[config.mk]
export PLATFORM = asap7
export DESIGN_NAME = hp_bytequad
export DESIGN_NICKNAME = d
export VERILOG_FILES = /design/src/rtl/hp_bytequad_pkg.sv /design/src/rtl/hp_bytequad_byte.sv /design/src/rtl/hp_bytequad.sv
export SDC_FILE = /design/constraint.sdc
export NUM_CORES = 1
export LEC_CHECK = 0
export BUFFER_PORTS_ARGS = -buffer_cell BUFx4_ASAP7_75t_R
export CORE_ASPECT_RATIO = 1.75
export CORE_UTILIZATION = 58
export CORNER = TC
export CTS_CLUSTER_DIAMETER = 25
export DETAILED_ROUTE_END_ITERATION = 10
export GPL_TIMING_DRIVEN = 0
export PLACE_DENSITY = 0.84
export RECOVER_POWER = 100
export SLEW_MARGIN = 20
export SYNTH_ARGS = -nofsm -noshare
export SYNTH_HDL_FRONTEND = slang
export SYNTH_SLANG_ARGS = --single-unit
[constraint.sdc]
# times in ps, capacitances in fF
create_clock -name h_phi2 -period 320 [get_ports h_phi2]
set_input_delay 0 -clock h_phi2 [delete_from_list [all_inputs] [get_ports h_phi2]]
set_output_delay 0 -clock h_phi2 [all_outputs]
set_load 0.5 [all_outputs]
[src/rtl/hp_bytequad_pkg.sv]
// Shared Tube host-to-parasite definitions: channel indices, default R3 depth, select decode.
// Optional build macro: HP_OVERFLOW_FLAG_EN (sticky write-when-full flags).
package hp_bytequad_pkg;

  localparam int R1_IDX = 0;
  localparam int R2_IDX = 1;
  localparam int R3_IDX = 2;
  localparam int R4_IDX = 3;

  localparam int R3_DEPTH_DEF = 2;
  localparam int BYTE_W       = 8;

  // Parasite side picks exactly one channel: the lowest set select bit.
  function automatic logic [3:0] lowest_sel(input logic [3:0] sel);
    logic [3:0] res;
    res = 4'b0000;
    if (sel[0])      res = 4'b0001;
    else if (sel[1]) res = 4'b0010;
    else if (sel[2]) res = 4'b0100;
    else if (sel[3]) res = 4'b1000;
    return res;
  endfunction

endpackage

[src/rtl/hp_bytequad_byte.sv]
// Single-byte host-to-parasite latch with valid flag (used for R1, R2, R4).
// HP_OVERFLOW_FLAG_EN adds a sticky write-when-full flag.
module hp_byte
  import hp_bytequad_pkg::*;
(
  input  logic              clk,
  input  logic              rst,
  input  logic              wr_req,
  input  logic              rd_req,
  input  logic [BYTE_W-1:0] din,
  output logic [BYTE_W-1:0] dout,
  output logic              valid,
  output logic              overflow
);

  logic              pop;
  logic              push;
  logic [BYTE_W-1:0] data_q;
  logic              valid_q;

  // A same-cycle read frees the latch, so a write while full is accepted then.
  assign pop  = rd_req & valid_q;
  assign push = wr_req & (~valid_q | pop);

  always_ff @(posedge clk or posedge rst) begin
    if (rst) begin
      data_q  <= '0;
      valid_q <= 1'b0;
    end else begin
      if (push)
        data_q <= din;
      if (push)
        valid_q <= 1'b1;
      else if (pop)
        valid_q <= 1'b0;
    end
  end

  assign dout  = data_q;
  assign valid = valid_q;

`ifdef HP_OVERFLOW_FLAG_EN
  logic ovf_q;

  always_ff @(posedge clk or posedge rst) begin
    if (rst)
      ovf_q <= 1'b0;
    else if (wr_req & valid_q)
      ovf_q <= 1'b1;
  end

  assign overflow = ovf_q;
`else
  assign overflow = 1'b0;
`endif

endmodule

[src/rtl/hp_bytequad.sv]
// Host-to-parasite half of the Tube register file: R1/R2/R4 byte latches, R3 FIFO, PIRQ/PNMI.
// HP_OVERFLOW_FLAG_EN enables sticky per-channel write-when-full flags on h_overflow.
module hp_bytequad
  import hp_bytequad_pkg::*;
#(
  parameter int R3_DEPTH = R3_DEPTH_DEF,
  parameter int R3_CW    = 2
) (
  input  logic              h_phi2,
  input  logic              h_rst,
  input  logic              h_wr,
  input  logic [3:0]        h_selectData,
  input  logic [BYTE_W-1:0] h_data,
  input  logic              p_rd,
  input  logic [3:0]        p_selectData,
  input  logic              one_byte_mode,
  input  logic              irq_en_r1,
  input  logic              irq_en_r4,
  input  logic              nmi_en_r3,
  output logic [BYTE_W-1:0] p_data,
  output logic [3:0]        p_data_available,
  output logic [3:0]        h_full,
  output logic              hp_zero_r3_bytes_avail,
  output logic              p_irq,
  output logic              p_nmi,
  output logic [3:0]        h_overflow
);

  localparam int PW = (R3_DEPTH > 1) ? $clog2(R3_DEPTH) : 1;
  localparam logic [R3_CW-1:0] R3_FULL_CNT = R3_CW'(R3_DEPTH);
  localparam logic [PW-1:0]    PTR_LAST    = PW'(R3_DEPTH - 1);

  logic [3:0]        wr_req;
  logic [3:0]        rd_sel;
  logic [3:0]        rd_req;
  logic [BYTE_W-1:0] r1_data, r2_data, r4_data;
  logic              r1_vld, r2_vld, r4_vld;
  logic              r1_ovf, r2_ovf, r4_ovf;

  assign wr_req = {4{h_wr}} & h_selectData;
  assign rd_sel = lowest_sel(p_selectData);
  assign rd_req = {4{p_rd}} & rd_sel;

  hp_byte u_r1 (
    .clk      (h_phi2),
    .rst      (h_rst),
    .wr_req   (wr_req[R1_IDX]),
    .rd_req   (rd_req[R1_IDX]),
    .din      (h_data),
    .dout     (r1_data),
    .valid    (r1_vld),
    .overflow (r1_ovf)
  );

  hp_byte u_r2 (
    .clk      (h_phi2),
    .rst      (h_rst),
    .wr_req   (wr_req[R2_IDX]),
    .rd_req   (rd_req[R2_IDX]),
    .din      (h_data),
    .dout     (r2_data),
    .valid    (r2_vld),
    .overflow (r2_ovf)
  );

  hp_byte u_r4 (
    .clk      (h_phi2),
    .rst      (h_rst),
    .wr_req   (wr_req[R4_IDX]),
    .rd_req   (rd_req[R4_IDX]),
    .din      (h_data),
    .dout     (r4_data),
    .valid    (r4_vld),
    .overflow (r4_ovf)
  );

  logic [BYTE_W-1:0] r3_mem [R3_DEPTH];
  logic [PW-1:0]     r3_wp, r3_rp;
  logic [R3_CW-1:0]  r3_cnt;
  logic [R3_CW-1:0]  r3_cap;
  logic              r3_full;
  logic              r3_push, r3_pop;

  // Capacity follows one_byte_mode live; excess bytes simply drain.
  assign r3_cap  = one_byte_mode ? R3_CW'(1) : R3_FULL_CNT;
  assign r3_full = (r3_cnt >= r3_cap);
  assign r3_pop  = rd_req[R3_IDX] & (r3_cnt != '0);
  assign r3_push = wr_req[R3_IDX] & (~r3_full | r3_pop);

  function automatic logic [PW-1:0] ptr_inc(input logic [PW-1:0] p);
    return (p == PTR_LAST) ? '0 : p + PW'(1);
  endfunction

  always_ff @(posedge h_phi2 or posedge h_rst) begin
    if (h_rst) begin
      r3_wp  <= '0;
      r3_rp  <= '0;
      r3_cnt <= '0;
      for (int i = 0; i < R3_DEPTH; i++)
        r3_mem[i] <= '0;
    end else begin
      if (r3_push) begin
        r3_mem[r3_wp] <= h_data;
        r3_wp         <= ptr_inc(r3_wp);
      end
      if (r3_pop)
        r3_rp <= ptr_inc(r3_rp);
      if (r3_push & ~r3_pop)
        r3_cnt <= r3_cnt + R3_CW'(1);
      else if (r3_pop & ~r3_push)
        r3_cnt <= r3_cnt - R3_CW'(1);
    end
  end

  always_comb begin
    p_data = '0;
    if (rd_sel[R1_IDX])      p_data = r1_data;
    else if (rd_sel[R2_IDX]) p_data = r2_data;
    else if (rd_sel[R3_IDX]) p_data = r3_mem[r3_rp];
    else if (rd_sel[R4_IDX]) p_data = r4_data;
  end

  assign p_data_available       = {r4_vld, (r3_cnt != '0), r2_vld, r1_vld};
  assign h_full                 = {r4_vld, r3_full, r2_vld, r1_vld};
  assign hp_zero_r3_bytes_avail = (r3_cnt == '0);

  // Requests are registered from current occupancy, so they trail it by one cycle.
  always_ff @(posedge h_phi2 or posedge h_rst) begin
    if (h_rst) begin
      p_irq <= 1'b0;
      p_nmi <= 1'b0;
    end else begin
      p_irq <= (irq_en_r1 & r1_vld) | (irq_en_r4 & r4_vld);
      p_nmi <= nmi_en_r3 & (one_byte_mode ? (r3_cnt != '0) : (r3_cnt == R3_FULL_CNT));
    end
  end

`ifdef HP_OVERFLOW_FLAG_EN
  logic r3_ovf;

  always_ff @(posedge h_phi2 or posedge h_rst) begin
    if (h_rst)
      r3_ovf <= 1'b0;
    else if (wr_req[R3_IDX] & r3_full)
      r3_ovf <= 1'b1;
  end

  assign h_overflow = {r4_ovf, r3_ovf, r2_ovf, r1_ovf};
`else
  logic unused_ovf;
  assign unused_ovf = r1_ovf ^ r2_ovf ^ r4_ovf;
  assign h_overflow = 4'b0000;
`endif

endmodule

==> results of run 1 <==
power breakdown:
part | leakage (uW) | internal (uW) | switching, uW
Clock | 0.00138 | 62.3 | 56.4
Sequential | 0.00902 | 266 | 33.5
Combinational | 0.0288 | 143 | 118
layout by cell type (no fill, tap or decap), types with 6 or more instances in the layout:
cell type     n
BUFx2        61
DFFASRHQNx1  49
TIEHIx1      49
INVx1        47
BUFx4        46
OA21x2       41
NAND2x1      29
AO211x2      24
AO21x1       21
OA211x2       8
AO221x1       8
AND2x2        6
routing by layer:
metal	up-vias	GRT usage, %	wire length, um
M7	-	0	0
M6	0	0	0
M5	0	2.813	24
M4	29	2.856	81
M3	202	23.84	533
M2	1721	19.37	275
M1	1181	-	-
through the flow:
stage / area [um2] / utilization [%] / worst slack, ps
2_1_floorplan: 44.98 / - / 87.29
3_3_place_gp: 51.55 / 72.47 / 70.56
3_5_place_dp: 52.15 / 73.31 / 67.28
4_1_cts: 55.84 / 78.50 / 22.59
5_1_grt: 55.65 / 78.23 / 13.78
6_report: 55.65 / 78.23 / 22.85
state kept, by name, indices dropped and copies added (netlist names), 2 cells and up:
| register | cells |
|---|---|
| r3_cnt | 2 |
| r3_mem | 16 |
| u_r4.dout | 8 |
| u_r2.dout | 8 |
| u_r1.dout | 8 |
worst max path at each step:
stage / from / endpoint / slack [ps] / cells after the start
2_1_floorplan: r3_cnt[0]$_DFFE_PP0P_ / r3_mem[0]$_DFFE_PP0P_ / 87 / 5
3_3_place_gp: r3_cnt[0]$_DFFE_PP0P_ / r3_mem[12]$_DFFE_PP0P_ / 71 / 5
3_5_place_dp: r3_cnt[0]$_DFFE_PP0P_ / r3_mem[9]$_DFFE_PP0P_ / 67 / 5
4_1_cts: r3_rp$_DFFE_PP0P_ / p_data[6] / 23 / 6
5_1_grt: r3_rp$_DFFE_PP0P_ / p_data[6] / 14 / 6
6_report: r3_rp$_DFFE_PP0P_ / p_data[6] / 23 / 6
kinds of logic (layout without fill, tap and decap cells):
| family | Yosys count | count (layout) | synth area share (%) |
|---|---|---|---|
| AO/OA/AOI/OAI | 111 | 111 | 34.89 |
| buffers and inverters | 72 | 165 | 9.925 |
| flip-flops | 49 | 49 | 43.45 |
| AND/OR/NAND/NOR | 48 | 48 | 10.78 |
| other | 2 | 53 | 0.2046 |
| XOR/XNOR | 2 | 2 | 0.7503 |
final cells by class:
class	count	area share, %
buffer	25	3.851
clock buffer	8	1.912
inverter	47	3.694
multi-input combinational	161	35.42
sequential	49	33.38
tap	82	4.297
tie	53	4.166
timing repair buffer	85	13.28
critical path: cells and delay by family, from the launching register on:
kind | cells | cell delay, ps
buffers and inverters | 3 | 95
and+or+nand+nor | 1 | 12
AOI/OAI and AO/OA | 2 | 72
DFF | 1 | 59
==> metrics.txt, run 1 <==
Pwr Density 12200 mW/mm2; residual DRC count 0; final setup TNS 0 ps; Area Overhead vs Synth 30.18%; RePlAce Congestion around 0.54; hold depth 4; Synth area leader DFFASRHQNx1; DP Cell Count between 400 and 500; Initial DRT Pass Iterations 3; top-count cell post-synth DFFASRHQNx1; RR Endpoint u_r1.dout[3]$_DFFE_PP0P_; multi-input logic area 19.71 um2; H-tree depth 2; core area between 70 and 80 um2; Rows 41; register area around 19 um2; sequential share of the synthesized area 43.45%; clock sinks 49; Worst slew margin about two thirds; pin count of the biggest net entering global routing 23; Hold-fix buffers, CTS 36; max_cap viols 0; Post-Syn Instances 284; vias in the first global route about 2900; Worst-Skew Late Latency between 50 and 60 ps; Vias per Instance just over 6; endpoints failing setup 0; n_diodes 0; R2R cell count 5; critical register-to-register path startpoint u_r1.valid$_DFFE_PP0P_; status finished with violations; TritonCTS buffer count 5; crit path time final between 200 and 300 ps; filler instances approximately 340; failing checks hold timing; CP Data Required Time 320 ps; GR Overflow Total 0; synth top area cells DFFASRHQNx1 43%, AO211x2 13%, OA21x2 9.8%; DRT antenna net count 0; Synth Register Bits a little under 50; Root Driver BUFx4; CTS clk-pin slew, worst paths 27 ps; Vias between 3000 and 4000; Final Slew Violations 0; Die Area 113.4 um2; worst path cell trace BUFx3 -> BUFx2 -> NAND2x1 -> OA211x2 -> AO221x1 -> BUFx4; HP Class input pin to flip-flop; Non-Filler Instances about 500; warnings from Yosys 1; GRT Total Usage about a tenth; final wirelength approximately 900 um; Worst Hold End u_r1.valid$_DFFE_PP0P_; Die X-Extent around 8.5 um; Max Fclk around 3400 MHz; Slew @ Worst Pin ~110 ps; io pins 47; Post-CTS Resized 0; unrepaired setup endpoints after global routing no; clk buf depth 2; CP Class flip-flop to primary output; Synth Flop Type DFFASRHQNx1; nets around 450; Mapped Area between 40 and 50 um2; Peak VDD IR 3.898 mV; first-pass GRT wire length between 1000 and 1500 um; final hold slack -3.520 ps; synth unique cells 28; Total Power 679.1 uW; CP Capture Type primary output; reg-to-reg setup timing slack 58 ps; average size of a mapped cell 0.1505 um2; Wirelength per Cell approximately 1.8 um; HPWL after DPL 641.3 um; share of the synthesized area in the top cell type between 40% and 50%; Slowest Stage Delay on Critical Path 59 ps; CP max FO 10; Worst path slowest cell DFFASRHQNx1; Critical Path AT about 300 ps; Starting DRT DRC Count 29; Hold Vio Cnt, Final 1; crit share post-route just over 90%; share of cells above drive strength 1 48.36%; Setup Buffers After CTS 0; CTS tree built; PortBufs between 40 and 50; Initial Util approximately 60%; Die Height about 13 um; post-synthesis async set-or-reset flop share 100.0%; Post-synth top cells 49 x DFFASRHQNx1, 47 x INVx1, 41 x OA21x2, 29 x NAND2x1, 24 x AO211x2; Fin Clk Skew roughly 3.8 ps; crit path launch type flip-flop; Worst Hold Launch p_rd; leakage power just under 0.04 uW
(Power assumes the default switching activity.)
==> inputs of run 2 (changes only) <==
CORE_MARGIN = 0.75   (was default)
CORE_UTILIZATION = 52   (was 58)
PLACE_DENSITY = 0.8   (was 0.84)
clock period = 258 ps   (was 320 ps; I/O delays follow)
==> run 2 against run 1 <==
  * The run ends with hold timing, setup timing unresolved
  * Count of clock-buffer cells in the layout down 1
  * Global-route usage up 0.21 points
  * Hold slack better by 3.2 ps
  * Worst setup slack worse by 33 ps
  * Cell area up 1.8%
  * Clock skew up 0.55 ps
  * Register-to-register slack worse by 48 ps
  * Cell count up 1.2%
  * Largest power group is now combinational cells
  * Critical path type unchanged
  * Flip-flop and latch count unchanged
  * Total power up 29%
  * Sequential power up 25%
  * Largest cell class unchanged
==> metrics.txt, run 2 (synthesized netlist as in run 1, its figures left out) <==
Total Power 874.5 uW (+29%); Slew @ Worst Pin 209.6 ps (+103.6 ps); Worst slew margin 34.51% (-32 points); Vias 3098 (-1.1%); filler instances 411 (+20%); DRT antenna net count 0 (unchanged); Initial DRT Pass Iterations 3 (unchanged); pin count of the biggest net entering global routing 27 (+17%); share of cells above drive strength 1 50.00% (+1.6 points); final hold slack -0.3551 ps (+3.164 ps); Die X-Extent 8.353 um (-1.6%); CTS clk-pin slew, worst paths 28 ps (about the same); Worst-Skew Late Latency 59 ps (about the same); Final Slew Violations 0 (unchanged); Vias per Instance 6.004 (-2.3%); Rows 44 (+7.3%); PortBufs 41 (unchanged); CP max FO 3 (-7); max_cap viols 0 (unchanged); TritonCTS buffer count 5 (unchanged); multi-input logic area 20.12 um2 (+2.1%); clk buf depth 2 (unchanged); crit path time final roughly 270 ps; CP Class flip-flop to primary output; failing checks hold timing, setup timing; Area Overhead vs Synth 32.54%; H-tree depth 2 (unchanged); HPWL after DPL 628.5 um (-2.0%); register area 18.57 um2 (unchanged); leakage power 0.04039 uW (+3.0%); critical register-to-register path startpoint u_r1.valid$_DFFE_PP0P_; Starting DRT DRC Count 114 (+290%); status finished with violations; Reg with most FFs r3_mem; CP Data Required Time 258 ps (-62 ps); M3 WL 510 um (-4.3%); vias in the first global route 2905 (-0.034%); Die Area 112.7 um2 (-0.59%); CTS tree built; wl on M2 291 um (+5.8%); n_diodes 0 (unchanged); nets 452 (+0.22%); PnR worst setup slack -10.27 ps (-33.12 ps); residual DRC count 0 (unchanged); final wirelength 891 um (-2.6%); Critical Path AT 268 ps (-29 ps); Max Fclk about 3700 MHz; CP startpoint r3_rp$_DFFE_PP0P_; first-pass GRT wire length 1421 um (+1.4%); unrepaired setup endpoints after global routing yes; max FFs per register 16 (unchanged); GRT Total Usage 10.35% (+0.21 points); Root Driver BUFx4; GR Overflow Total 0 (unchanged); Pwr Density 15440 mW/mm2 (+26%); Die Height 13.49 um (+1.0%); most frequent cells in the layout 58 x BUFx2, 49 x DFFASRHQNx1, 49 x TIEHIx1; Hold Vio Cnt, Final 1 (unchanged); crit share post-route 104.0%; Fin Clk Skew 4.310 ps (+0.5497 ps); Wirelength per Cell 1.727 um (-3.8%); commonest non-fill, non-tap cell in the layout BUFx2; CP Capture Type primary output; HP Class input pin to flip-flop; DP Worst Slack 6.530 ps (-60.75 ps); clock sinks 49 (unchanged); io pins 47 (unchanged); core area 80.83 um2 (+14%); Initial Util 52.89% (-7.2 points); endpoints failing setup 8 (+8); crit path launch type flip-flop; Peak VDD IR 4.654 mV (+19%); RePlAce Congestion 0.5362 (+0.17%); Worst Hold Launch p_rd; routed wl M4 67 um (-17%)
-- run 2: critical path, cell delays in order (launching register included) --
cell	delay (ps)
DFFASRHQNx1	64
BUFx6f	24
BUFx6f	20
NAND2x1	8
OA211x2	38
AO221x1	35
BUFx4f	19
-- run 2: worst paths after layout --
check                      cells past startpoint                  endpoint  slack [ps]
hold / removal                                 4    u_r1.valid$_DFFE_PP0P_        -0.4
setup reg to reg                               4  u_r1.dout[1]$_DFFE_PP0P_          10
max in group asynchronous                      5  u_r1.dout[4]$_DFFE_PP0P_          91
min in group asynchronous                      4    r3_mem[15]$_DFFE_PP0P_          29
hold reg to reg                                2     r3_mem[7]$_DFFE_PP0P_          71
setup / recovery                               6                 p_data[3]         -10
-- run 2: metal layers --
metal  vias up  share of wire, %  GRT usage [%]
M7           -                 0              0
M6           0                 0              0
M5           0               2.5          2.943
M4          20               7.5          1.917
M3         173                57          23.67
M2        1723                33          21.42
M1        1182                 -              -
-- run 2: repair_timing --
item | CTS | global route
hold buffers | 35 | 3
pin swaps | 6 | 2
setup endpoints to repair | 9 | 9
cloned | 0 | 0
setup buffers | 5 | 1
endpoints found under the hold margin | 70 | 6
gates resized for setup | 17 | 8
-- run 2: through the flow --
stage                     utilization (%)  std cells  TNS, ps  instance area (um2)
after floorplan                         -        335        0                44.98
after global placement              64.00        464        0                51.73
after detailed placement            64.41        465        0                52.07
after CTS                           69.90        512   -65.59                56.50
after global routing                70.09        516   -103.1                56.66
final                               70.09        516   -63.68                56.66
-- run 2: area by class of cell --
type,count,share of cell area (%)
Buffer,25,4.246
Clock buffer,7,1.338
Inverter,47,3.628
Multi-Input combinational cell,161,35.51
Sequential cell,49,32.78
Tap cell,88,4.529
Tie cell,53,4.092
Timing Repair Buffer,86,13.87
-- run 2: where the power goes --
part | internal (uW) | switching, uW
Clock | 52.1 | 68.0
Combinational | 216 | 164
Sequential | 330 | 44.9
Total | 597 | 277
==> inputs of run 3 (changes only) <==
MAX_ROUTING_LAYER = M5   (was default)
SYNTH_HIERARCHICAL = 1   (was default)
SYNTH_MINIMUM_KEEP_SIZE = 0   (was default)
==> run 3 against run 2 <==
  * The flow finishes with violations (setup timing)
  * Register-to-register slack improved by 5 ps
  * Wire length decreased by 15%
  * Synthesized area down 2.8%
==> metrics.txt, run 3 <==
GR Overflow Total 0 (unchanged); Vias 2902 (-6.3%); crit path time final 262.8 ps (-5.512 ps); PortBufs 42 (+2.4%); Fin Clk Skew 3.494 ps (-0.8160 ps); CP Data Required Time 258 ps (about the same); unrepaired setup endpoints after global routing yes; warnings from Yosys 35 (+34); final wirelength 758 um (-15%); n_diodes 0 (unchanged); io pins 47 (unchanged); TritonCTS buffer count 5 (unchanged); Area Overhead vs Synth 33.05%; clock sinks 49 (unchanged); CP Class flip-flop to primary output; Area after DPL 50.32 um2 (-3.4%); HPWL after DPL 575.3 um (-8.5%); wl on M2 241 um (-17%); filler instances 403 (-1.9%); core area 78.37 um2 (-3.0%); nets 455 (+0.66%); Worst-Skew Late Latency 58 ps (about the same); DP Cell Count 463 (-0.43%); crit path launch type flip-flop; CTS tree built; max FFs per register 16 (unchanged); most frequent cells in the layout 59 x BUFx2, 56 x INVx1, 49 x DFFASRHQNx1, 49 x TIEHIx1, 41 x OA21x2; Total Power 928.2 uW (+6.1%); Root Driver BUFx4; Pwr Density 16790 mW/mm2 (+8.8%); reg-to-reg setup timing slack 15 ps (+5 ps); clk buf depth 2 (unchanged); commonest non-fill, non-tap cell in the layout BUFx2; Slew @ Worst Pin 177.9 ps (-31.65 ps); first-pass GRT wire length 1263 um (-11%); Hold Vio Cnt, Final 0 (-1); Final Cell Area 55.29 um2 (-2.4%); Peak VDD IR 5.919 mV (+27%); M3 WL 445 um (-13%); vias in the first global route 2866 (-1.3%); Final Slew Violations 0 (unchanged); Vias per Instance 5.602 (-6.7%); critical register-to-register path startpoint r3_cnt[0]$_DFFE_PP0P_; Post-Syn Instances 290 (+2.1%); status finished with violations; Non-Filler Instances 518 (+0.39%); Die X-Extent 8.257 um (-1.1%); Die Area 110.0 um2 (-2.4%); Critical Path AT 263 ps (-6 ps); Max Fclk 3806 MHz (+2.1%); Rows 43 (-2.3%); Wirelength per Cell 1.463 um (-15%); Worst slew margin 44.40% (+9.9 points); CP max FO 6 (+3); DRT antenna net count 0 (unchanged); Starting DRT DRC Count 35 (-69%); GRT Total Usage 11.85% (+1.5 points); endpoints failing setup 7 (-1); Mapped Area 41.55 um2 (-2.8%); Initial Util 53.02% (+0.14 points); routed wl M4 33 um (-51%); pin count of the biggest net entering global routing 23 (-15%); crit share post-route 101.8% (-2.1 points); Reg with most FFs r3_mem; final core utilization 70.55% (+0.46 points); Critical Path Sink p_data[5]; RePlAce Congestion 0.5377 (+0.28%); H-tree depth 2 (unchanged); failing checks setup timing; HP Class input pin to flip-flop; leakage power 0.03961 uW (-1.9%); share of cells above drive strength 1 46.53% (-3.5 points); Die Height 13.33 um (-1.2%); CP startpoint r3_rp$_DFFE_PP0P_; RR Endpoint r3_mem[10]$_DFFE_PP0P_; CTS clk-pin slew, worst paths 27 ps (about the same); DP Worst Slack 11.91 ps (+5.384 ps); residual DRC count 0 (unchanged); R2R cell count 5 (+1); PnR worst setup slack -4.760 ps (+5.512 ps); Initial DRT Pass Iterations 2 (-1); CP Capture Type primary output; average size of a mapped cell 0.1433 um2 (-4.8%); max_cap viols 0 (unchanged)
run 3: critical path: stages (launching register included):
cell	delay, ps
DFFASRHQNx1	62
BUFx6f	25
BUFx12f	22
NAND2x2	8
AO32x1	33
AO221x1	33
BUFx4f	19
run 3: report_power, final:
part           total, uW  internal [uW]  switching [uW]
Combinational        400            227             174
Sequential           386            326            59.7
Clock                142           69.5            72.1
Total                928            623             306
run 3: per-layer routing:
layer  GRT usage (%)  vias to the layer above  share of wire (%)
M2             16.48                     1587                 32
M4             1.486                       40                4.4
M7                 -                        -                  0
M6                 -                        0                  0
M1                 -                     1153                  -
M3             21.65                      122                 59
M5             3.952                        0                5.0
run 3: layout make-up:
type                    instances  area [um2]  share of cell area, %
well taps                      86       2.508                  4.536
multi-input cells             153       18.09                  32.73
clock buffers                   7      0.9185                  1.661
plain buffers                  21       1.983                  3.586
tie cells                      53       2.318                  4.193
inverters                      59       2.683                  4.852
repair buffers                 89       8.121                  14.69
clock inverters                 1     0.08748                 0.1582
flip-flops and latches         49       18.57                  33.60
run 3: how the worst min path moves through the flow:
stage | start | endpoint | slack, ps | cells past startpoint
final | one_byte_mode | p_nmi$_DFF_PP0_ | 2 | 4
after global routing | p_selectData[1] | u_r2/valid$_DFFE_PP0P_ | 0.5 | 4
after CTS | p_selectData[1] | u_r2/valid$_DFFE_PP0P_ | 1 | 4
after detailed placement | nmi_en_r3 | p_nmi$_DFF_PP0_ | 28 | 2
after global placement | nmi_en_r3 | p_nmi$_DFF_PP0_ | 28 | 2
after floorplan | h_rst | u_r1/dout[0]$_DFFE_PP0P_ | -2 | 1
run 3: metrics by stage:
stage          hold WS, ps  setup TNS, ps
4_1_cts              1.051         -26.76
2_1_floorplan       -2.412              0
3_3_place_gp         27.98              0
6_report             2.306         -24.94
3_5_place_dp         28.16              0
5_1_grt             0.5152         -73.44
run 3: timing repair:
item,in CTS,in global routing
pin swaps,7,7
hold buffers,41,0
setup buffers,5,1
hold endpoints to repair,96,0
gates resized for setup,16,6
endpoints found under the setup margin,9,9
